--- src/rtl/parking_pkg.sv ---
// Shared types and defaults for the parking gate controller slice.
package parking_pkg;

  typedef enum logic [2:0] {
    IDLE,
    ENTRY_OPEN,
    EXIT_OPEN,
    COMMIT,
    GUARD
  } state_t;

  typedef enum logic {
    ENTRY = 1'b0,
    EXIT  = 1'b1
  } dir_t;

  localparam int DEFAULT_OPEN_TIMEOUT = 1000;
  localparam int DEFAULT_GUARD_CYCLES = 2;

  function automatic logic [7:0] sat_inc8(input logic [7:0] value);
    return (value == 8'hFF) ? value : value + 8'd1;
  endfunction

endpackage

--- src/rtl/parking_gate_controller_if.sv ---
// Gate sensor, barrier and occupancy-block signals bundled for the controller.
interface parking_gate_controller_if;

  logic       entry_req;
  logic       entry_is_uni;
  logic       exit_req;
  logic       exit_is_uni;
  logic       entry_pass;
  logic       exit_pass;
  logic       uni_is_vacated_space;
  logic       is_vacated_space;
  logic       uni_occupied;
  logic       occupied;

  logic       entry_gate_open;
  logic       exit_gate_open;
  logic       car_entered;
  logic       is_uni_car_entered;
  logic       car_exited;
  logic       is_uni_car_exited;
  logic       entry_denied;
  logic       exit_denied;
  logic       timeout;
  logic       busy;
  logic [7:0] timeout_count;

  // The gate/occupancy environment is the master, the controller the slave.
  modport master (
    output entry_req, entry_is_uni, exit_req, exit_is_uni,
           entry_pass, exit_pass,
           uni_is_vacated_space, is_vacated_space, uni_occupied, occupied,
    input  entry_gate_open, exit_gate_open,
           car_entered, is_uni_car_entered, car_exited, is_uni_car_exited,
           entry_denied, exit_denied, timeout, busy, timeout_count
  );

  modport slave (
    input  entry_req, entry_is_uni, exit_req, exit_is_uni,
           entry_pass, exit_pass,
           uni_is_vacated_space, is_vacated_space, uni_occupied, occupied,
    output entry_gate_open, exit_gate_open,
           car_entered, is_uni_car_entered, car_exited, is_uni_car_exited,
           entry_denied, exit_denied, timeout, busy, timeout_count
  );

endinterface

--- src/rtl/parking_rr_arbiter.sv ---
// Two-requester round-robin: on a tie the side not served last wins.
module parking_rr_arbiter
  import parking_pkg::*;
(
  input  logic clk,
  input  logic rst_n,
  input  logic req_entry,
  input  logic req_exit,
  input  logic advance,
  output logic grant_valid,
  output dir_t grant_dir
);

  dir_t last_served;

  always_comb begin
    grant_valid = req_entry | req_exit;
    if (req_entry && req_exit) begin
      grant_dir = (last_served == EXIT) ? ENTRY : EXIT;
    end else if (req_entry) begin
      grant_dir = ENTRY;
    end else begin
      grant_dir = EXIT;
    end
  end

  // Resetting to EXIT hands the first tie to the entry gate.
  always_ff @(posedge clk or negedge rst_n) begin
    if (!rst_n) begin
      last_served <= EXIT;
    end else if (advance && grant_valid) begin
      last_served <= grant_dir;
    end
  end

endmodule

--- src/rtl/parking_gate_controller.sv ---
// Sequences entry/exit barriers and issues one count pulse per car to the occupancy block.
module parking_gate_controller
  import parking_pkg::*;
#(
  parameter int OPEN_TIMEOUT = DEFAULT_OPEN_TIMEOUT,
  parameter int GUARD_CYCLES = DEFAULT_GUARD_CYCLES,
  parameter int TMR_W        = 16
)
(
  input logic                      clk,
  input logic                      rst_n,
  parking_gate_controller_if.slave gate
);

  localparam int GUARD_W = (GUARD_CYCLES > 1) ? $clog2(GUARD_CYCLES) : 1;

  state_t             state;
  dir_t               cur_dir;
  logic [TMR_W-1:0]   timer;
  logic [GUARD_W-1:0] guard_cnt;

  logic       entry_gate_open_q;
  logic       exit_gate_open_q;
  logic       car_entered_q;
  logic       car_exited_q;
  logic       is_uni_entered_q;
  logic       is_uni_exited_q;
  logic       entry_denied_q;
  logic       exit_denied_q;
  logic       timeout_q;
  logic       busy_q;
  logic [7:0] timeout_count_q;

  logic grant_valid;
  dir_t grant_dir;
  logic req_uni;
  logic check_ok;
  logic pass_seen;
  logic timer_done;
  logic guard_done;

  parking_rr_arbiter u_arb (
    .clk         (clk),
    .rst_n       (rst_n),
    .req_entry   (gate.entry_req),
    .req_exit    (gate.exit_req),
    .advance     (state == IDLE),
    .grant_valid (grant_valid),
    .grant_dir   (grant_dir)
  );

  // Entry needs a free space of the car's class, exit needs a parked car of that class.
  always_comb begin
    req_uni    = (grant_dir == ENTRY) ? gate.entry_is_uni : gate.exit_is_uni;
    if (grant_dir == ENTRY) begin
      check_ok = req_uni ? gate.uni_is_vacated_space : gate.is_vacated_space;
    end else begin
      check_ok = req_uni ? gate.uni_occupied : gate.occupied;
    end
    pass_seen  = (cur_dir == ENTRY) ? gate.entry_pass : gate.exit_pass;
    timer_done = (timer == TMR_W'(OPEN_TIMEOUT - 1));
    guard_done = (guard_cnt == GUARD_W'(GUARD_CYCLES - 1));
  end

  always_ff @(posedge clk or negedge rst_n) begin
    if (!rst_n) begin
      state             <= IDLE;
      cur_dir           <= ENTRY;
      timer             <= '0;
      guard_cnt         <= '0;
      entry_gate_open_q <= 1'b0;
      exit_gate_open_q  <= 1'b0;
      car_entered_q     <= 1'b0;
      car_exited_q      <= 1'b0;
      is_uni_entered_q  <= 1'b0;
      is_uni_exited_q   <= 1'b0;
      entry_denied_q    <= 1'b0;
      exit_denied_q     <= 1'b0;
      timeout_q         <= 1'b0;
      busy_q            <= 1'b0;
      timeout_count_q   <= 8'd0;
    end else begin
      entry_denied_q <= 1'b0;
      exit_denied_q  <= 1'b0;
      timeout_q      <= 1'b0;
      car_entered_q  <= 1'b0;
      car_exited_q   <= 1'b0;

      case (state)
        IDLE: begin
          if (grant_valid) begin
            cur_dir <= grant_dir;
            if (check_ok) begin
              state             <= (grant_dir == ENTRY) ? ENTRY_OPEN : EXIT_OPEN;
              timer             <= '0;
              entry_gate_open_q <= (grant_dir == ENTRY);
              exit_gate_open_q  <= (grant_dir == EXIT);
              is_uni_entered_q  <= (grant_dir == ENTRY) && req_uni;
              is_uni_exited_q   <= (grant_dir == EXIT) && req_uni;
              busy_q            <= 1'b1;
            end else begin
              entry_denied_q <= (grant_dir == ENTRY);
              exit_denied_q  <= (grant_dir == EXIT);
            end
          end
        end

        // A pass on the last open cycle still counts the car.
        ENTRY_OPEN, EXIT_OPEN: begin
          if (pass_seen) begin
            state             <= COMMIT;
            entry_gate_open_q <= 1'b0;
            exit_gate_open_q  <= 1'b0;
            car_entered_q     <= (cur_dir == ENTRY);
            car_exited_q      <= (cur_dir == EXIT);
          end else if (timer_done) begin
            state             <= GUARD;
            guard_cnt         <= '0;
            entry_gate_open_q <= 1'b0;
            exit_gate_open_q  <= 1'b0;
            timeout_q         <= 1'b1;
            timeout_count_q   <= sat_inc8(timeout_count_q);
          end else begin
            timer <= timer + TMR_W'(1);
          end
        end

        COMMIT: begin
          state     <= GUARD;
          guard_cnt <= '0;
        end

        // Class flags stay valid until the occupancy block has settled.
        GUARD: begin
          if (guard_done) begin
            state            <= IDLE;
            is_uni_entered_q <= 1'b0;
            is_uni_exited_q  <= 1'b0;
            busy_q           <= 1'b0;
          end else begin
            guard_cnt <= guard_cnt + GUARD_W'(1);
          end
        end

        default: begin
          state <= IDLE;
        end
      endcase
    end
  end

  assign gate.entry_gate_open    = entry_gate_open_q;
  assign gate.exit_gate_open     = exit_gate_open_q;
  assign gate.car_entered        = car_entered_q;
  assign gate.car_exited         = car_exited_q;
  assign gate.is_uni_car_entered = is_uni_entered_q;
  assign gate.is_uni_car_exited  = is_uni_exited_q;
  assign gate.entry_denied       = entry_denied_q;
  assign gate.exit_denied        = exit_denied_q;
  assign gate.timeout            = timeout_q;
  assign gate.busy               = busy_q;
  assign gate.timeout_count      = timeout_count_q;

endmodule

--- src/flat_wrapper.sv ---
// flat-port wrapper written by rule: the top's interface ports become plain ports
module parking_gate_controller_flat import parking_pkg::*;
#(
  parameter int OPEN_TIMEOUT = DEFAULT_OPEN_TIMEOUT,
  parameter int GUARD_CYCLES = DEFAULT_GUARD_CYCLES,
  parameter int TMR_W        = 16
)
  (clk, rst_n, gate_entry_req, gate_entry_is_uni, gate_exit_req, gate_exit_is_uni, gate_entry_pass, gate_exit_pass, gate_uni_is_vacated_space, gate_is_vacated_space, gate_uni_occupied, gate_occupied, gate_entry_gate_open, gate_exit_gate_open, gate_car_entered, gate_is_uni_car_entered, gate_car_exited, gate_is_uni_car_exited, gate_entry_denied, gate_exit_denied, gate_timeout, gate_busy, gate_timeout_count);
  parking_gate_controller_if gate_i ();
  input logic clk;
  input logic rst_n;
  input wire logic [$bits(gate_i.entry_req)-1:0] gate_entry_req;
  input wire logic [$bits(gate_i.entry_is_uni)-1:0] gate_entry_is_uni;
  input wire logic [$bits(gate_i.exit_req)-1:0] gate_exit_req;
  input wire logic [$bits(gate_i.exit_is_uni)-1:0] gate_exit_is_uni;
  input wire logic [$bits(gate_i.entry_pass)-1:0] gate_entry_pass;
  input wire logic [$bits(gate_i.exit_pass)-1:0] gate_exit_pass;
  input wire logic [$bits(gate_i.uni_is_vacated_space)-1:0] gate_uni_is_vacated_space;
  input wire logic [$bits(gate_i.is_vacated_space)-1:0] gate_is_vacated_space;
  input wire logic [$bits(gate_i.uni_occupied)-1:0] gate_uni_occupied;
  input wire logic [$bits(gate_i.occupied)-1:0] gate_occupied;
  output wire logic [$bits(gate_i.entry_gate_open)-1:0] gate_entry_gate_open;
  output wire logic [$bits(gate_i.exit_gate_open)-1:0] gate_exit_gate_open;
  output wire logic [$bits(gate_i.car_entered)-1:0] gate_car_entered;
  output wire logic [$bits(gate_i.is_uni_car_entered)-1:0] gate_is_uni_car_entered;
  output wire logic [$bits(gate_i.car_exited)-1:0] gate_car_exited;
  output wire logic [$bits(gate_i.is_uni_car_exited)-1:0] gate_is_uni_car_exited;
  output wire logic [$bits(gate_i.entry_denied)-1:0] gate_entry_denied;
  output wire logic [$bits(gate_i.exit_denied)-1:0] gate_exit_denied;
  output wire logic [$bits(gate_i.timeout)-1:0] gate_timeout;
  output wire logic [$bits(gate_i.busy)-1:0] gate_busy;
  output wire logic [$bits(gate_i.timeout_count)-1:0] gate_timeout_count;
  assign gate_i.entry_req = gate_entry_req;
  assign gate_i.entry_is_uni = gate_entry_is_uni;
  assign gate_i.exit_req = gate_exit_req;
  assign gate_i.exit_is_uni = gate_exit_is_uni;
  assign gate_i.entry_pass = gate_entry_pass;
  assign gate_i.exit_pass = gate_exit_pass;
  assign gate_i.uni_is_vacated_space = gate_uni_is_vacated_space;
  assign gate_i.is_vacated_space = gate_is_vacated_space;
  assign gate_i.uni_occupied = gate_uni_occupied;
  assign gate_i.occupied = gate_occupied;
  assign gate_entry_gate_open = gate_i.entry_gate_open;
  assign gate_exit_gate_open = gate_i.exit_gate_open;
  assign gate_car_entered = gate_i.car_entered;
  assign gate_is_uni_car_entered = gate_i.is_uni_car_entered;
  assign gate_car_exited = gate_i.car_exited;
  assign gate_is_uni_car_exited = gate_i.is_uni_car_exited;
  assign gate_entry_denied = gate_i.entry_denied;
  assign gate_exit_denied = gate_i.exit_denied;
  assign gate_timeout = gate_i.timeout;
  assign gate_busy = gate_i.busy;
  assign gate_timeout_count = gate_i.timeout_count;
  parking_gate_controller #(.OPEN_TIMEOUT(OPEN_TIMEOUT), .GUARD_CYCLES(GUARD_CYCLES), .TMR_W(TMR_W)) u_core (.clk(clk), .rst_n(rst_n), .gate(gate_i));
endmodule
--- config.mk ---
export PLATFORM = ihp-sg13g2
export DESIGN_NAME = parking_gate_controller_flat
export DESIGN_NICKNAME = d
export VERILOG_FILES = /design/src/rtl/parking_pkg.sv /design/src/rtl/parking_gate_controller_if.sv /design/src/rtl/parking_rr_arbiter.sv /design/src/rtl/parking_gate_controller.sv /design/src/flat_wrapper.sv
export SDC_FILE = /design/constraint.sdc
export NUM_CORES = 1
export LEC_CHECK = 0
export ABC_AREA = 1
export BUFFER_PORTS_ARGS = -buffer_cell sg13g2_buf_4
export CORE_ASPECT_RATIO = 1.4
export CORE_MARGIN = 25
export CORE_UTILIZATION = 57
export CTS_CLUSTER_DIAMETER = 100
export DETAILED_ROUTE_END_ITERATION = 12
export GPL_ROUTABILITY_DRIVEN = 0
export GPL_TIMING_DRIVEN = 0
export PLACE_DENSITY_LB_ADDON = 0.2
export SETUP_SLACK_MARGIN = 0.2
export SLEW_MARGIN = 15
export SYNTH_ARGS = -nofsm -noshare
export SYNTH_HDL_FRONTEND = slang
export SYNTH_HIERARCHICAL = 1
export SYNTH_SLANG_ARGS = --single-unit
--- constraint.sdc ---
create_clock -name clk -period 1.5 [get_ports clk]
set_input_delay 0.075 -clock clk [delete_from_list [all_inputs] [get_ports clk]]
set_output_delay 0.075 -clock clk [all_outputs]
set_load 0.005 [all_outputs]
--- ihp-sg13g2_excerpts/config.mk ---
# Excerpt of ihp-sg13g2/config.mk
# The design's config.mk overrides what is set with ?=.
export DONT_USE_CELLS += \
sg13g2_lgcp_1 \
sg13g2_sighold \
sg13g2_slgcp_1 \
sg13g2_dfrbp_2
export IO_PLACER_V ?= Metal2
export IO_PLACER_H ?= Metal3
export CORE_MARGIN ?= 17.5
export PLACE_DENSITY ?= 0.65
export MIN_ROUTING_LAYER    ?= Metal2
export MAX_ROUTING_LAYER    ?= Metal5
--- ihp-sg13g2_excerpts/tech.lef ---
# Excerpt of ihp-sg13g2/lef/sg13g2_tech.lef
LAYER Metal2
  TYPE ROUTING ;
  DIRECTION VERTICAL ;
  PITCH 0.48 ;
  WIDTH 0.20 ;
END Metal2
LAYER Metal3
  TYPE ROUTING ;
  DIRECTION HORIZONTAL ;
  PITCH 0.42 ;
  WIDTH 0.20 ;
END Metal3
LAYER Metal4
  TYPE ROUTING ;
  DIRECTION VERTICAL ;
  PITCH 0.48 ;
  WIDTH 0.20 ;
END Metal4
LAYER Metal5
  TYPE ROUTING ;
  DIRECTION HORIZONTAL ;
  PITCH 0.42 ;
  WIDTH 0.20 ;
END Metal5
# Excerpt of ihp-sg13g2/lef/sg13g2_stdcell.lef
SITE CoreSite
  CLASS CORE ;
  SIZE 0.48 BY 3.78 ;
END CoreSite
--- ihp-sg13g2_excerpts/setRC.tcl ---
# Excerpt of ihp-sg13g2/setRC.tcl
# Resistance in kohm and capacitance in pF, per um of wire. Final timing uses extracted values instead.
set_layer_rc -layer Metal2 -resistance 2.53519E-03 -capacitance 1.69121E-04
set_layer_rc -layer Metal3 -resistance 1.54329E-03 -capacitance 1.82832E-04
set_layer_rc -layer Metal4 -resistance 6.31424E-04 -capacitance 1.66454E-04
set_layer_rc -layer Metal5 -resistance 6.84051E-04 -capacitance 8.57431E-05
set_wire_rc -signal -resistance 2.07259E-03 -capacitance 1.73072E-04
set_wire_rc -clock -resistance 2.48603E-03 -capacitance 1.44812E-04
--- ihp-sg13g2_excerpts/cells.lib ---
/* Parts of the Liberty data used for synthesis and timing (excerpt, values as in the source).
   Cells: for some kinds of gate, the type with the most instances after synthesis (run 1). It also
   covers part of the worst setup path after layout (run 1). Some of that path's arcs have their
   delay table, with only the index points near the path's slews and loads. Where several tables fit
   an arc's edges, the slowest sets its delay; tables that set no delay on this path are left out.
   The other tables are samples, cut to their first index points. Everything else is left out. */
/* ihp-sg13g2/lib/sg13g2_stdcell_typ_1p20V_25C.lib */
library (sg13g2_stdcell_typ_1p20V_25C) {
  delay_model : table_lookup;
  capacitive_load_unit (1,pf);
  leakage_power_unit : "1pW";
  time_unit : "1ns";
  voltage_unit : "1V";
  nom_temperature : 25;
  nom_voltage : 1.2;
  operating_conditions (sg13g2_stdcell_typ_1p20V_25C) {
    process : 1;
    temperature : 25;
    voltage : 1.2;
  }
  lu_table_template (TIMING_DELAY_7x7ds1) {
    variable_1 : input_net_transition;
    variable_2 : total_output_net_capacitance;
  }
  power_lut_template (passive_POWER_7x1ds1) {
    variable_1 : input_transition_time;
  }
  cell (sg13g2_buf_16) {
    area : 45.36;
    pin (X) {
      direction : "output";
      function : "A";
      timing () {
        related_pin : "A";
        timing_sense : positive_unate;
        timing_type : combinational;
        cell_rise (TIMING_DELAY_7x7ds1) {
          index_1 ("0.0186, 0.0966");
          index_2 ("0.001, 0.3744, 0.624");
          values ( \
            "0.0559696, 0.129942, 0.174003", \
            "0.09361, 0.168776, 0.212744" \
          );
        }
      }
    }
    pin (A) {
      direction : "input";
      capacitance : 0.0170499;
    }
  }
  cell (sg13g2_dfrbpq_1) {
    area : 48.9888;
    cell_leakage_power : 510.516;
    pin (Q) {
      direction : "output";
      function : "IQ";
    }
    pin (CLK) {
      direction : "input";
      capacitance : 0.00276968;
      internal_power () {
        rise_power (passive_POWER_7x1ds1) {
          index_1 ("0.0186, 0.0966");
          values ( \
            "0.0110468, 0.0106605" \
          );
        }
      }
    }
    pin (D) {
      direction : "input";
      capacitance : 0.00141962;
    }
    pin (RESET_B) {
      direction : "input";
      capacitance : 0.00508666;
    }
    ff (IQ,IQN) {
      clear : "RESET_B'";
      clocked_on : "CLK";
      next_state : "D";
    }
  }
  cell (sg13g2_inv_1) {
    area : 5.4432;
    cell_leakage_power : 63.0032;
    pin (Y) {
      direction : "output";
      function : "!(A)";
    }
    pin (A) {
      direction : "input";
      capacitance : 0.00286745;
    }
  }
  cell (sg13g2_inv_4) {
    area : 10.8864;
    pin (Y) {
      direction : "output";
      function : "!(A)";
      timing () {
        related_pin : "A";
        timing_sense : negative_unate;
        timing_type : combinational;
        cell_rise (TIMING_DELAY_7x7ds1) {
          index_1 ("0.0186, 0.0966");
          index_2 ("0.001, 0.0936");
          values ( \
            "0.01671, 0.0844096", \
            "0.031066, 0.126824" \
          );
        }
      }
    }
    pin (A) {
      direction : "input";
      capacitance : 0.0112211;
    }
  }
  cell (sg13g2_nand2_1) {
    area : 7.2576;
    cell_leakage_power : 81.2456;
    pin (Y) {
      direction : "output";
      function : "!(A*B)";
    }
    pin (A) {
      direction : "input";
      capacitance : 0.00288593;
    }
    pin (B) {
      direction : "input";
      capacitance : 0.00297812;
    }
  }
  cell (sg13g2_nand2_2) {
    area : 10.8864;
    pin (Y) {
      direction : "output";
      function : "!(A*B)";
      timing () {
        related_pin : "A";
        timing_sense : negative_unate;
        timing_type : combinational;
        cell_rise (TIMING_DELAY_7x7ds1) {
          index_1 ("0.0186, 0.0966");
          index_2 ("0.001, 0.0468, 0.078");
          values ( \
            "0.0204448, 0.0866931, 0.130066", \
            "0.0389719, 0.129352, 0.17423" \
          );
        }
      }
    }
    pin (A) {
      direction : "input";
      capacitance : 0.00559162;
    }
    pin (B) {
      direction : "input";
      capacitance : 0.00571313;
    }
  }
  cell (sg13g2_nor2_1) {
    area : 7.2576;
    cell_leakage_power : 82.9235;
    pin (Y) {
      direction : "output";
      function : "!(A+B)";
    }
    pin (A) {
      direction : "input";
      capacitance : 0.00304068;
    }
    pin (B) {
      direction : "input";
      capacitance : 0.00291906;
    }
  }
  cell (sg13g2_nor2_2) {
    area : 10.8864;
    pin (Y) {
      direction : "output";
      function : "!(A+B)";
      timing () {
        related_pin : "B";
        timing_sense : negative_unate;
        timing_type : combinational;
        cell_rise (TIMING_DELAY_7x7ds1) {
          index_1 ("0.0186, 0.0966, 0.174, 0.3294");
          index_2 ("0.001, 0.0234");
          values ( \
            "0.0310609, 0.0993172", \
            "0.0515849, 0.133242", \
            "0.062146, 0.161613", \
            "0.0767924, 0.204997" \
          );
        }
      }
    }
    pin (A) {
      direction : "input";
      capacitance : 0.00580332;
    }
    pin (B) {
      direction : "input";
      capacitance : 0.00560432;
    }
  }
  cell (sg13g2_o21ai_1) {
    area : 9.072;
    cell_leakage_power : 126.64;
    pin (Y) {
      direction : "output";
      function : "!((A1+A2)*B1)";
      timing () {
        related_pin : "B1";
        timing_sense : negative_unate;
        timing_type : combinational;
        when : "(!A1 * A2)";
        cell_rise (TIMING_DELAY_7x7ds1) {
          index_1 ("0.0186, 0.0966");
          index_2 ("0.001, 0.0234");
          values ( \
            "0.0262113, 0.103863", \
            "0.049992, 0.147256" \
          );
        }
      }
    }
    pin (A1) {
      direction : "input";
      capacitance : 0.00337155;
    }
    pin (A2) {
      direction : "input";
      capacitance : 0.0033406;
    }
    pin (B1) {
      direction : "input";
      capacitance : 0.00320963;
    }
  }
}
Yosys cells after proc, flatten, opt, wreduce, memory -nomap -nowiden
Index checks and enable logic that the tools add are counted.
{ "word_totals": {"ff_bits": 40, "in_bits": 12, "output_inout_bits": 18} }
{ "op_classes": {"addsub": 3, "eq_ne": 13, "mux": 54, "bitwise_logic": 5, "n_reduce_logical": 16} }
{ "ops": {"columns": ["cell", "count"], "rows": [
  ["$mux W16", 4],
  ["$mux W1", 36],
  ["$pmux W16 S2", 1],
  ["$add A16 B1 Y16 const B", 1],
  ["$eq A16 B10 Y1 const B", 1],
  ["$reduce_and A4 Y1", 4],
  ["$mux W3", 5],
  ["$pmux W3 S4", 1],
  ["$pmux W1 S2", 5],
  ["$add A8 B1 Y8 const B", 1],
  ["$eq A8 B8 Y1 const B", 1],
  ["$ne A2 B1 Y1 const B", 4],
  ["$eq A3 B2 Y1 const B", 2],
  ["$reduce_and A5 Y1", 1],
  ["$logic_and A1 B1 Y1", 4],
  ["$ne A2 B2 Y1 const B", 2],
  ["$not A1 Y1", 4],
  ["$reduce_bool A2 Y1", 2],
  ["$eq A3 B1 Y1 const B", 1],
  ["$eq A3 B3 Y1 const B", 1],
  ["$logic_not A3 Y1", 1],
  ["$ne A3 B1 Y1 const B", 1],
  ["$pmux W1 S3", 1],
  ["$reduce_and A3 Y1", 1],
  ["6 further kinds", 6]
]} }

Depth between registers and ports, before layout
Gate-level depths: netlist (run 1).
{ "depth": {"depth_word": 8, "mapped_depth": 14, "depth_no_buf": 14} }

By module
The synthesis (run 1) kept the hierarchy.
{ "modules_own_cells": {"columns": ["mod", "n_inst", "cells_per_inst", "area_per_inst_um2"], "rows": [
  ["parking_gate_controller", 1, 241, 3661.5],
  ["parking_rr_arbiter", 1, 10, 141.5]
]} }

Worst setup path before layout (run 1)
Ideal clock, no wire load.
{ "synth_path": {"kind": "register to register", "startpoint": "register u_core.u_arb.last_served", "endpoint": "register u_core.timer[15]", "setup_ns": 0.119, "arrival_ns": 1.139, "required_ns": 1.381, "slack_ns": 0.243, "stages_incl_launch_ff": 12, "path_buffers": 0, "path_cell_list": "dfrbpq_1 > a21oi_2 > inv_1 > nand2_2 > nand2_1 > nand2_1 > nand3_1 > nand3_1 > nor2_2 > nand3_1 > nand2b_2 > nor2b_2"} }
{ "synth_between": {"elab_chain_cells": 7, "word_cells_on_any_way": 8, "cone_classes": "eq/ne: 1; mux: 6; reduce/logical: 1"} }
{ "synth_lines": {"columns": ["element", "line", "rtl"], "rows": [
  ["start, declared", "parking_rr_arbiter.sv:14", "dir_t last_served;"],
  ["start signal, assigned", "parking_rr_arbiter.sv:32", "last_served <= grant_dir;"],
  ["$mux W1 (*)", "parking_rr_arbiter.sv:19", "grant_dir = (last_served == EXIT) ? ENTRY : EXIT;"],
  ["$mux W1 (*)", "parking_rr_arbiter.sv:18", "if (req_entry && req_exit) begin"],
  ["net u_core.grant_dir", "parking_gate_controller.sv:35", "dir_t grant_dir;"],
  ["$mux W1", "parking_gate_controller.sv:54", "req_uni = (grant_dir == ENTRY) ? gate.entry_is_uni : gate.exit_is_uni;"],
  ["$mux W1, on equally long branches", "parking_gate_controller.sv:56, parking_gate_controller.sv:58", null],
  ["$mux W1 (*)", "parking_gate_controller.sv:55", "if (grant_dir == ENTRY) begin"],
  ["$ne A2 B1 Y1 (no source line) (*)", null, null],
  ["$reduce_and A5 Y1 (no source line) (*)", null, null],
  ["end signal, assigned", "parking_gate_controller.sv:124", "timer <= timer + TMR_W'(1);"],
  ["end, declared", "parking_gate_controller.sv:19", "logic [TMR_W-1:0] timer;"]
]} }
Mark *: on every way through the listed nets, which the timed path passes. The rest lies on a longest branch.
A chain may end at the register's enable or synchronous reset.

Worst setup path after layout (run 1)
{ "layout_path": {"startpoint": "register u_core.u_arb.last_served", "endpoint": "register u_core.timer[8]"} }
The elaborated chain is that of the path after synthesis.

Cells and area after synthesis (run 1), for the excerpt's cell types
{ "synth_cell_usage": {"columns": ["lib_cell", "count", "total_area_um2"], "rows": [
  ["nand2_1", 41, 297.6],
  ["dfrbpq_1", 40, 1959.6],
  ["nor2_1", 28, 203.2],
  ["inv_1", 27, 147.0],
  ["o21ai_1", 20, 181.4],
  ["nand2_2", 12, 130.6],
  ["inv_4", 7, 76.2],
  ["nor2_2", 5, 54.4],
  ["types not in the excerpt (17)", 71, 753.0],
  ["all cells", 251, 3803.0]
]} }

Slew, load and delay along the final worst setup path (run 1)
With extracted wires. A load is pins plus wire; the timer also models wire resistance, so a delay can differ from the table's value at that load.
{ "layout_path_start": {"kind": "register to register", "launch_clock_arrival_ns": 0.2236} }
{ "layout_arcs": {"columns": ["lib_cell", "arc", "edge_in_out", "input_wire_delay_ns", "in_slew_ns", "load_pF", "cell_delay_ns"], "rows": [
  ["dfrbpq_2", "CLK -> Q", "rise -> fall", 0.0000, 0.0406, 0.0113, 0.1914],
  ["a21oi_2", "A1 -> Y", "fall -> rise", 0.0001, 0.0308, 0.0176, 0.0961],
  ["inv_4", "A -> Y", "rise -> fall", 0.0001, 0.0948, 0.0268, 0.0551],
  ["inv_4", "A -> Y", "fall -> rise", 0.0004, 0.0384, 0.0101, 0.0277],
  ["nand2_2", "A -> Y", "rise -> fall", 0.0001, 0.0210, 0.0191, 0.0684],
  ["nand2_2", "A -> Y", "fall -> rise", 0.0002, 0.0664, 0.0126, 0.0522],
  ["nand2_2", "A -> Y", "rise -> fall", 0.0000, 0.0460, 0.0044, 0.0431],
  ["nand3_1", "B -> Y", "fall -> rise", 0.0000, 0.0305, 0.0147, 0.0740],
  ["nand3_1", "B -> Y", "rise -> fall", 0.0002, 0.0815, 0.0107, 0.1356],
  ["nor2_2", "B -> Y", "fall -> rise", 0.0001, 0.1139, 0.0133, 0.1009],
  ["buf_2", "A -> X", "rise -> rise", 0.0000, 0.0840, 0.0133, 0.1064],
  ["buf_8", "A -> X", "rise -> rise", 0.0003, 0.0398, 0.0334, 0.0787],
  ["buf_16", "A -> X", "rise -> rise", 0.0006, 0.0300, 0.0452, 0.0702],
  ["nand3_1", "A -> Y", "rise -> fall", 0.0002, 0.0252, 0.0085, 0.0918],
  ["o21ai_1", "B1 -> Y", "fall -> rise", 0.0001, 0.0934, 0.0061, 0.0711]
]} }
{ "layout_capture": {"arrival_ns": 1.4891, "required_ns": 1.5902, "slack_ns": 0.1011} }

==> flow_metrics.env, run 1 <==
export IMPL_status="finished, final reports clean"
export IMPL_cp_data_arrival_time_ns=1.49
export IMPL_die_h_um=147
export IMPL_wl_metal2_um=4350
export IMPL_slew_viol_final=0
export IMPL_cts_buffers=9
export IMPL_min_path_type="in -> reg"
export IMPL_worst_ep_required_time_ns=1.59
export IMPL_drive_above_1_share_pct=36.1
export IMPL_tap_cells=0
export IMPL_grt_ovfl_total=0
export IMPL_relSlewSlack_pct=90.2
export IMPL_synth_compound_area_share_pct=8.92
export IMPL_synth_mux_area_share_pct=0
export IMPL_ant_nets=0
export IMPL_grt_max_degree=9
export IMPL_ys_ff_latch=40
export IMPL_coreArea_um2=6440
export IMPL_cpPeakStageDelay_ns=0.19
export IMPL_synth_comb_area_leader="simple AND/OR/NAND/NOR gates"
export IMPL_syn_avg_cell_area_um2=15.2
export IMPL_place_ws_ns=-0.142
export IMPL_ir_drop_uv=6940
export IMPL_hold_viol_final=0
export IMPL_grt_pass1_vias=1774
export IMPL_drt_iter0_drc=161
export IMPL_grt_usage_pct=5.80
export IMPL_synthSimpleGateAreaFrac_pct=30.0
export IMPL_crit_chain="a21oi_2, inv_4, inv_4, nand2_2, nand2_2, nand2_2, nand3_1, nand3_1, nor2_2, buf_2, buf_8, buf_16, nand3_1, o21ai_1"
export IMPL_nets=346
export IMPL_pwr_density_cell_nw_per_um2=742
export IMPL_num_vias=1978
export IMPL_drc=0
export IMPL_yosys_area_share_xor_xnor_pct=2.67
export IMPL_via_per_inst=5.96
export IMPL_antenna_found_initial=0
export IMPL_fp_dieW_um=119
export IMPL_grt_setup_unrepaired="yes"
export IMPL_fin_ws_ns=0.101
export IMPL_area_delta_synth_final_pct=29.6
export IMPL_hold_worst_slack_ns=0.0200
export IMPL_cp_slowest_cell="dfrbpq_2"
export IMPL_clock_latency_ns=0.22
export IMPL_endpoint_kind="flop"
export IMPL_final_cell_mix="39 x buf_4, 36 x dfrbpq_1, 35 x buf_1"
export IMPL_wl_per_cell_um=22.9
export IMPL_yosysWarnings=5
export IMPL_final_common_cell="buf_4"
export IMPL_synthDistinctLibCells=25
export IMPL_worst_path_max_fanout=8
export IMPL_num_rows=25
export IMPL_ys_flop_type="dfrbpq_1"
export IMPL_syn_nets=263
export IMPL_skew_ns=0.00483
export IMPL_syn_inst=251
export IMPL_metal4_wirelength_um=568
export IMPL_cts_max_path_buffers=2
export IMPL_worstSetupPathType="reg -> reg"
export IMPL_drv_cap=0
export IMPL_period_needed_ns=1.40
export IMPL_fin_tns_setup_ns=0
export IMPL_diodes=0
export IMPL_firstDrtPassIters=4
export IMPL_fmax_mhz=715
export IMPL_route_metal3_wl_um=2700
export IMPL_cts_sinks=40
export IMPL_post_route_period_util_pct=93.3
export IMPL_dp_hpwl_um=5330
export IMPL_start_util_pct=59.0
export IMPL_path_clk_slew_ns=0.04
export IMPL_worstMarginPinSlew_ns=0.246
export IMPL_setup_worst_path_start_class="flop"
export IMPL_clockRootBuffer="buf_4"
export IMPL_drt_wl_total_um=7620
export IMPL_netlist_area_um2=3800
export IMPL_p_leak_nw=128
export IMPL_die_area_um2=17500
export IMPL_cts_tree="built"
export IMPL_grt_pass1_wl_um=11100
export IMPL_drv_fanout=0
export IMPL_top_layer="Metal5"
export IMPL_setup_viol=0
export IMPL_htreeDepth=3
export IMPL_yosysSeqAreaShare_pct=51.5
export IMPL_port_buffers=29
export IMPL_ios=30
export IMPL_utilization_pct=76.5
## layout make-up
cell class | count | area (um2)
flip-flops and latches | 40 | 1970
inverters | 36 | 256
fillers | 287 | 1510
plain buffers | 1 | 23.6
repair buffers | 72 | 833
clock buffers | 9 | 131
multi-input cells | 174 | 1720
## cell families (layout without fill, tap and decap cells)
group,after synthesis,after routing
xor gates and xnor gates,7,7
and+or+nand+nor,131,131
DFF,40,40
buffers and inverters,37,118
AOI/OAI and AO/OA,36,36
## path summary, 6_finish.rpt
kind	cells past startpoint	startpoint	endpoint	slack, ns
min in group asynchronous	2	rst_n	u_core/timer[4]$_DFFE_PN0P_	0.21
max in group asynchronous	3	rst_n	u_core/gate.timeout_count[3]$_DFFE_PN0P_	0.94
worst min-delay path	3	gate_entry_pass	u_core/gate.car_entered$_DFF_PN0_	0.02
worst max register to register	14	u_core/u_arb/last_served$_DFFE_PN1P_	u_core/timer[8]$_DFFE_PN0P_	0.10
worst min register to register	2	u_core/gate.entry_gate_open$_DFFE_PN0P_	u_core/gate.entry_gate_open$_DFFE_PN0P_	0.30
worst max-delay path	14	u_core/u_arb/last_served$_DFFE_PN1P_	u_core/timer[8]$_DFFE_PN0P_	0.10
## critical path: cells and delay by family (launching register included)
kind / cells / cell delay [ns]
AO/OA/AOI/OAI: 2 / 0.17
buffers and inverters: 5 / 0.35
flip-flops: 1 / 0.19
AND/OR/NAND/NOR: 7 / 0.56
## repair_timing
| item | CTS | global route |
|---|---|---|
| setup buffers | 14 | 21 |
| pin swaps | 13 | 31 |
| hold buffers | 0 | 0 |
| resized for setup | 20 | 34 |
| cloned | 0 | 0 |
| setup endpoints to repair | 31 | 31 |
## synthesized netlist by cell type (all sizes together) (2+ instances only)
cell type  instances  area share, %
nand2             53             11
dfrbpq            40             52
inv               36            6.3
nor2              33            6.8
o21ai             20            4.8
nand3             17            4.1
a21oi             14            3.5
nor3              13            3.7
xnor2              7            2.7
nand2b             5            1.3
nand4              5            1.4
a21o               2           0.67
nor2b              2           0.57
## report_power, final
group	switching (W)	internal (W)
Sequential	0.0000857	0.00172
Clock	0.000226	0.000220
Combinational	0.000751	0.000660
Total	0.00106	0.00260
## through the flow
step                cells  power, W  area [um2]
detailed placement    288   0.00275        4280
global route          332   0.00385        4930
floorplan             251   0.00242        3800
finish                332   0.00366        4930
global placement      280   0.00270        4220
CTS                   311   0.00341        4620
## metal layers
layer	vias to the layer above	track usage (%)
Metal5	-	0
Metal4	2	0
Metal3	88	7.50
Metal2	877	16.8
Metal1	1011	-
## registers in the layout (all words and copies together), names as in the netlist
signal	count
u_core/timer	16
u_core/gate.timeout_count	8
u_core/state	3
u_core/cur_dir	1
u_core/gate.busy	1
u_core/gate.car_entered	1
u_core/gate.car_exited	1
u_core/gate.entry_denied	1
u_core/gate.entry_gate_open	1
u_core/gate.exit_denied	1
u_core/gate.exit_gate_open	1
u_core/gate.is_uni_car_entered	1
u_core/gate.is_uni_car_exited	1
u_core/gate.timeout	1
u_core/guard_cnt	1
u_core/u_arb/last_served	1
Power figures use the tool's default switching activity.
==> run 2, diff against run 1 <==
- CORE_UTILIZATION: 57 -> 52
- clock period: 1.5 -> 1.17 ns (I/O delays scaled with it)
==> run 2 against run 1 <==
  * The flow now finishes with violations (setup timing)
  * Non-clock buffer count is 46 higher
  * Flip-flop and latch count unchanged
  * Power is 46% higher
  * Highest routed layer unchanged
  * Global-route usage grew 0.87 points
  * Largest cell class unchanged
  * Sequential power increased by 28%
  * Via count grew 14%
  * Combinational power rose by 69%
  * Wire length rose by 14%
  * Critical path type unchanged
  * Design area grew 11%
  * Fmax shrank 1.9%
  * Hold slack improved by 0.016 ns
  * Largest power group is now combinational cells
==> flow_metrics.env, run 2 (synthesis results as in run 1) <==
export IMPL_post_route_period_util_pct=122
export IMPL_fin_ws_ns=-0.256
export IMPL_final_cell_mix="76 x buf_1, 39 x buf_4, 32 x dfrbpq_1"
export IMPL_relSlewSlack_pct=89.8
export IMPL_die_h_um=151
export IMPL_dp_cells=288
export IMPL_grt_pass1_vias=2070
export IMPL_cts_max_path_buffers=2
export IMPL_cp_slowest_cell="dfrbpq_2"
export IMPL_period_needed_ns=1.43
export IMPL_ios=30
export IMPL_place_area_um2=4370
export IMPL_min_path_type="in -> reg"
export IMPL_num_vias=2251
export IMPL_endpoint_kind="flop"
export IMPL_violations="setup timing"
export IMPL_drc=0
export IMPL_worstSetupPathType="reg -> reg"
export IMPL_dp_hpwl_um=5140
export IMPL_drv_fanout=0
export IMPL_final_cells=385
export IMPL_clockRootBuffer="buf_4"
export IMPL_ir_drop_uv=8360
export IMPL_antenna_found_initial=0
export IMPL_skew_ns=0.00484
export IMPL_diodes=0
export IMPL_via_per_inst=5.85
export IMPL_grt_setup_unrepaired="yes"
export IMPL_die_area_um2=18500
export IMPL_grt_ovfl_total=0
export IMPL_drive_above_1_share_pct=37.9
export IMPL_fin_area_um2=5470
export IMPL_drt_wl_total_um=8710
export IMPL_final_common_cell="buf_1"
export IMPL_wl_per_cell_um=22.6
export IMPL_ff2ff_setup_slack_ns=-0.26
export IMPL_ant_nets=0
export IMPL_drv_cap=0
export IMPL_fmax_mhz=701
export IMPL_top_register="u_core/timer"
export IMPL_fp_dieW_um=122
export IMPL_port_buffers=29
export IMPL_grt_usage_pct=6.67
export IMPL_coreArea_um2=7030
export IMPL_largest_reg_flops=16
export IMPL_clock_latency_ns=0.22
export IMPL_worst_ep_required_time_ns=1.28
export IMPL_grt_pass1_wl_um=13200
export IMPL_worst_path_max_fanout=6
export IMPL_grt_max_degree=9
export IMPL_setup_viol=34
export IMPL_htreeDepth=3
export IMPL_slew_viol_final=0
export IMPL_worstMarginPinSlew_ns=0.256
export IMPL_hold_viol_final=0
export IMPL_start_util_pct=54.1
export IMPL_nets=392
export IMPL_crit_top_cell="nand2_2"
export IMPL_p_leak_nw=142
export IMPL_cp_data_arrival_time_ns=1.53
export IMPL_path_clk_slew_ns=0.05
export IMPL_status="finished, violations left"
export IMPL_crit_chain="a21oi_2, inv_4, inv_4, nand2_2, nand2_2, nand2_2, nand3_1, nand3_1, nor2_2, buf_2, buf_1, buf_2, nand2_2, inv_2, a21o_1"
export IMPL_cts_buffers=9
export IMPL_hold_depth=3
export IMPL_fin_tns_setup_ns=-5.60
export IMPL_drt_iter0_drc=240
export IMPL_firstDrtPassIters=4
export IMPL_setup_worst_path_start_class="flop"
export IMPL_pwr_density_cell_nw_per_um2=979
export IMPL_power_total_w=0.00536
export IMPL_cts_tree="built"
export IMPL_rr_worst_depth=15
export IMPL_area_delta_synth_final_pct=43.9
export IMPL_tap_cells=0
export IMPL_cts_sinks=40
export IMPL_num_rows=26
export IMPL_cpPeakStageDelay_ns=0.19
run 2: stage by stage:
stage                     hold slack [ns]  setup WS [ns]  utilization [%]
after global routing               0.0194         -0.362             77.9
after global placement              0.235         -0.213             61.3
final                              0.0357         -0.256             77.9
after floorplan                     0.156        -0.0558                -
after detailed placement            0.236         -0.470             62.2
after CTS                          0.0234         -0.139             74.8
run 2: layout make-up:
type | instances | area [um2]
Sequential cell | 40 | 1970
Clock buffer | 16 | 181
Inverter | 36 | 279
Fill cell | 285 | 1550
Multi-Input combinational cell | 174 | 1780
Timing Repair Buffer | 118 | 1240
Buffer | 1 | 23.6
run 2: critical path, delay by kind of cell (launching register included):
kind                   cells  cell delay [ns]
AO/OA/AOI/OAI              2             0.16
AND/OR/NAND/NOR            7             0.55
flip-flops                 1             0.19
buffers and inverters      6             0.40
run 2: routing by layer:
layer / GRT usage [%] / up-vias / wire [um]
Metal2: 19.3 / 1006 / 4670
Metal3: 8.54 / 135 / 3180
Metal4: 0.129 / 2 / 850
Metal5: 0 / - / 2
Metal1: - / 1108 / -
run 2: worst paths after layout:
check	startpoint	end
max	u_core/u_arb/last_served$_DFFE_PN1P_	u_core/gate.busy$_DFFE_PN0P_
min	gate_exit_is_uni	u_core/gate.is_uni_car_exited$_DFFE_PN0P_
max reg2reg	u_core/u_arb/last_served$_DFFE_PN1P_	u_core/gate.busy$_DFFE_PN0P_
min reg2reg	u_core/gate.timeout_count[3]$_DFFE_PN0P_	u_core/gate.timeout_count[3]$_DFFE_PN0P_
max in group asynchronous	rst_n	u_core/gate.is_uni_car_entered$_DFFE_PN0P_
min in group asynchronous	rst_n	u_core/timer[14]$_DFFE_PN0P_
run 2: what timing repair did:
| item | in CTS | in global routing |
|---|---|---|
| endpoints found under the setup margin | 35 | 36 |
| pin swaps | 32 | 23 |
| setup buffers | 62 | 17 |
| hold buffers | 2 | 0 |
| endpoints found under the hold margin | 2 | 0 |
| gates resized for setup | 33 | 25 |
run 2: power breakdown:
group          internal [W]  switching, W
Combinational       0.00120       0.00118
Clock              0.000349      0.000324
Sequential          0.00220      0.000105
==> run 3, diff against run 2 <==
- ABC_AREA: 1 -> not set
==> run 3 against run 2 <==
  * The flow still finishes with violations (setup timing)
  * Sequential share of layout area increased by 0.39 points
  * Cell count decreased by 9.9%
  * Setup slack improved by 0.11 ns
  * Synthesized cell count decreased by 6.8%
  * Hold slack got worse by 0.012 ns
  * Combinational power increased by 8%
  * Via count decreased by 1.2%
  * Global-route usage about the same
  * Utilization decreased by 1.1 points
  * First-iteration DRC count increased by 7.1%
  * Critical endpoint is now u_core/gate.timeout_count[5]$_DFFE_PN0P_
  * Largest cell class unchanged
  * Largest power group unchanged
==> flow_metrics.env, run 3 <==
export IMPL_final_cell_mix="47 x buf_1, 41 x buf_4, 29 x dfrbpq_1"
export IMPL_clockRootBuffer="buf_4"
export IMPL_route_metal3_wl_um=3380
export IMPL_crit_chain="nand4_1, buf_2, nor4_2, nand3_1, buf_4, buf_1, nor4_2, xor2_1"
export IMPL_area_delta_synth_final_pct=41.4
export IMPL_diodes=0
export IMPL_grt_setup_unrepaired="yes"
export IMPL_path_clk_slew_ns=0.04
export IMPL_wl_per_cell_um=26.8
export IMPL_worstSetupPathType="reg -> reg"
export IMPL_slew_viol_final=0
export IMPL_synthDistinctLibCells=29
export IMPL_cts_sinks=40
export IMPL_violations="setup timing"
export IMPL_coreArea_um2=7080
export IMPL_drt_iter0_drc=257
export IMPL_period_needed_ns=1.32
export IMPL_cts_buffers=9
export IMPL_htreeDepth=3
export IMPL_netlist_area_um2=3840
export IMPL_largest_reg_flops=16
export IMPL_fmax_mhz=759
export IMPL_yosysWarnings=5
export IMPL_antenna_found_initial=0
export IMPL_num_rows=26
export IMPL_fin_ws_ns=-0.147
export IMPL_syn_avg_cell_area_um2=16.4
export IMPL_ant_nets=0
export IMPL_grt_ovfl_total=0
export IMPL_drive_above_1_share_pct=33.1
export IMPL_hold_viol_final=0
export IMPL_fp_dieW_um=123
export IMPL_drt_wl_total_um=9310
export IMPL_ys_ff_latch=40
export IMPL_endpoint_kind="flop"
export IMPL_post_route_period_util_pct=113
export IMPL_worst_path_max_fanout=6
export IMPL_top_register="u_core/timer"
export IMPL_dp_hpwl_um=5690
export IMPL_status="finished, violations left"
export IMPL_setup_worst_path_start_class="flop"
export IMPL_cp_data_arrival_time_ns=1.42
export IMPL_cp_slowest_cell="dfrbpq_2"
export IMPL_min_path_type="in -> reg"
export IMPL_cts_max_path_buffers=2
export IMPL_drc=0
export IMPL_drv_fanout=0
export IMPL_grt_max_degree=9
export IMPL_drv_cap=0
export IMPL_firstDrtPassIters=4
export IMPL_crit_top_cell="nor4_2"
export IMPL_ys_flop_type="dfrbpq_1"
export IMPL_pwr_density_cell_nw_per_um2=1040
export IMPL_ir_drop_uv=18900
export IMPL_syn_inst=234
export IMPL_clock_latency_ns=0.23
export IMPL_worstMarginPinSlew_ns=0.330
export IMPL_metal4_wirelength_um=690
export IMPL_tap_cells=0
export IMPL_ios=30
export IMPL_worst_ep_required_time_ns=1.27
export IMPL_synth_area_leaders="dfrbpq_1 51%, o21ai_1 5.9%, a21oi_1 4.7%"
export IMPL_start_util_pct=54.3
export IMPL_setup_viol=33
export IMPL_num_vias=2223
export IMPL_nets=356
export IMPL_p_leak_nw=146
export IMPL_die_h_um=152
export IMPL_synth_top_cells_by_count="40 x dfrbpq_1, 25 x o21ai_1, 20 x a21oi_1, 18 x nand2_1, 18 x nor2_1"
export IMPL_yosysSeqAreaShare_pct=51.0
export IMPL_grt_pass1_vias=2090
export IMPL_port_buffers=29
export IMPL_final_common_cell="buf_1"
export IMPL_ff2ff_setup_slack_ns=-0.15
export IMPL_grt_usage_pct=6.65
export IMPL_cts_tree="built"
export IMPL_yosysMostFrequentCell="dfrbpq_1"
export IMPL_skew_ns=0.00482
export IMPL_yosysTopAreaCell="dfrbpq_1"
export IMPL_synth_top_cell_area_share_pct=51.0
export IMPL_relSlewSlack_pct=86.8
export IMPL_utilization_pct=76.7
export IMPL_grt_pass1_wl_um=13900
export IMPL_fin_tns_setup_ns=-3.14
export IMPL_cpPeakStageDelay_ns=0.21
export IMPL_via_per_inst=6.41
export IMPL_syn_nets=246
export IMPL_wl_metal2_um=5240
export IMPL_die_area_um2=18600
[run 3: stage by stage]
stage / worst slack [ns] / instance area [um2] / hold slack (ns) / std cells / power [W]
3_3_place_gp: -0.460 / 4320 / 0.220 / 263 / 0.00383
4_1_cts: -0.0808 / 5260 / 0.00623 / 338 / 0.00529
6_report: -0.147 / 5430 / 0.0234 / 347 / 0.00565
2_1_floorplan: -0.215 / 3900 / 0.145 / 234 / 0.00337
5_1_grt: -0.239 / 5430 / 0.00544 / 347 / 0.00594
3_5_place_dp: -0.481 / 4420 / 0.227 / 276 / 0.00393
[run 3: final timing paths]
kind	start	endpoint	cells past startpoint
setup / recovery	u_core/timer[7]$_DFFE_PN0P_	u_core/gate.timeout_count[5]$_DFFE_PN0P_	8
hold / removal	gate_entry_req	u_core/u_arb/last_served$_DFFE_PN1P_	3
setup reg to reg	u_core/timer[7]$_DFFE_PN0P_	u_core/gate.timeout_count[5]$_DFFE_PN0P_	8
hold reg to reg	u_core/gate.timeout_count[5]$_DFFE_PN0P_	u_core/gate.timeout_count[5]$_DFFE_PN0P_	1
max in group asynchronous	rst_n	u_core/gate.busy$_DFFE_PN0P_	4
min in group asynchronous	rst_n	u_core/timer[8]$_DFFE_PN0P_	2
[run 3: what timing repair did]
| item | in CTS | in global routing |
|---|---|---|
| pin swaps | 45 | 18 |
| hold buffers | 2 | 0 |
| setup endpoints to repair | 40 | 40 |
| hold endpoints to repair | 2 | 0 |
| resized for setup | 57 | 18 |
| setup buffers | 46 | 9 |
[run 3: cell families after synthesis]
| logic type | count (synthesis) | share of synthesized area (%) |
|---|---|---|
| flops | 40 | 51.0 |
| mux | 6 | 2.88 |
| xor+xnor | 7 | 2.65 |
| simple gates | 105 | 25.4 |
| buf+inv | 17 | 2.98 |
| compound gates | 59 | 15.1 |
[run 3: power breakdown]
part | total (W) | switching (W) | internal [W]
Sequential | 0.00242 | 0.000167 | 0.00225
Combinational | 0.00258 | 0.00124 | 0.00134
Clock | 0.000651 | 0.000321 | 0.000330
Total | 0.00565 | 0.00173 | 0.00393
[run 3: cell type report]
| class | instances | area (um2) |
|---|---|---|
| inverters | 11 | 61.7 |
| repair buffers | 99 | 1190 |
| multi-input cells | 177 | 1930 |
| clock buffers | 14 | 167 |
| flip-flops and latches | 40 | 1980 |
| fillers | 296 | 1650 |
| plain buffers | 6 | 103 |
[run 3: worst max-delay path, delay by kind of cell, from the launching register on]
family                 cells  cell delay, ns
flip-flops                 1            0.21
buffers and inverters      3            0.31
XOR/XNOR                   1            0.12
AND/OR/NAND/NOR            4            0.56
[run 3: metal layers]
layer	vias up	GRT usage (%)	part of all wire, %
Metal1	1101	-	-
Metal2	1017	19.1	56
Metal3	105	8.61	36
Metal4	0	0.146	7.4
Metal5	-	0	0
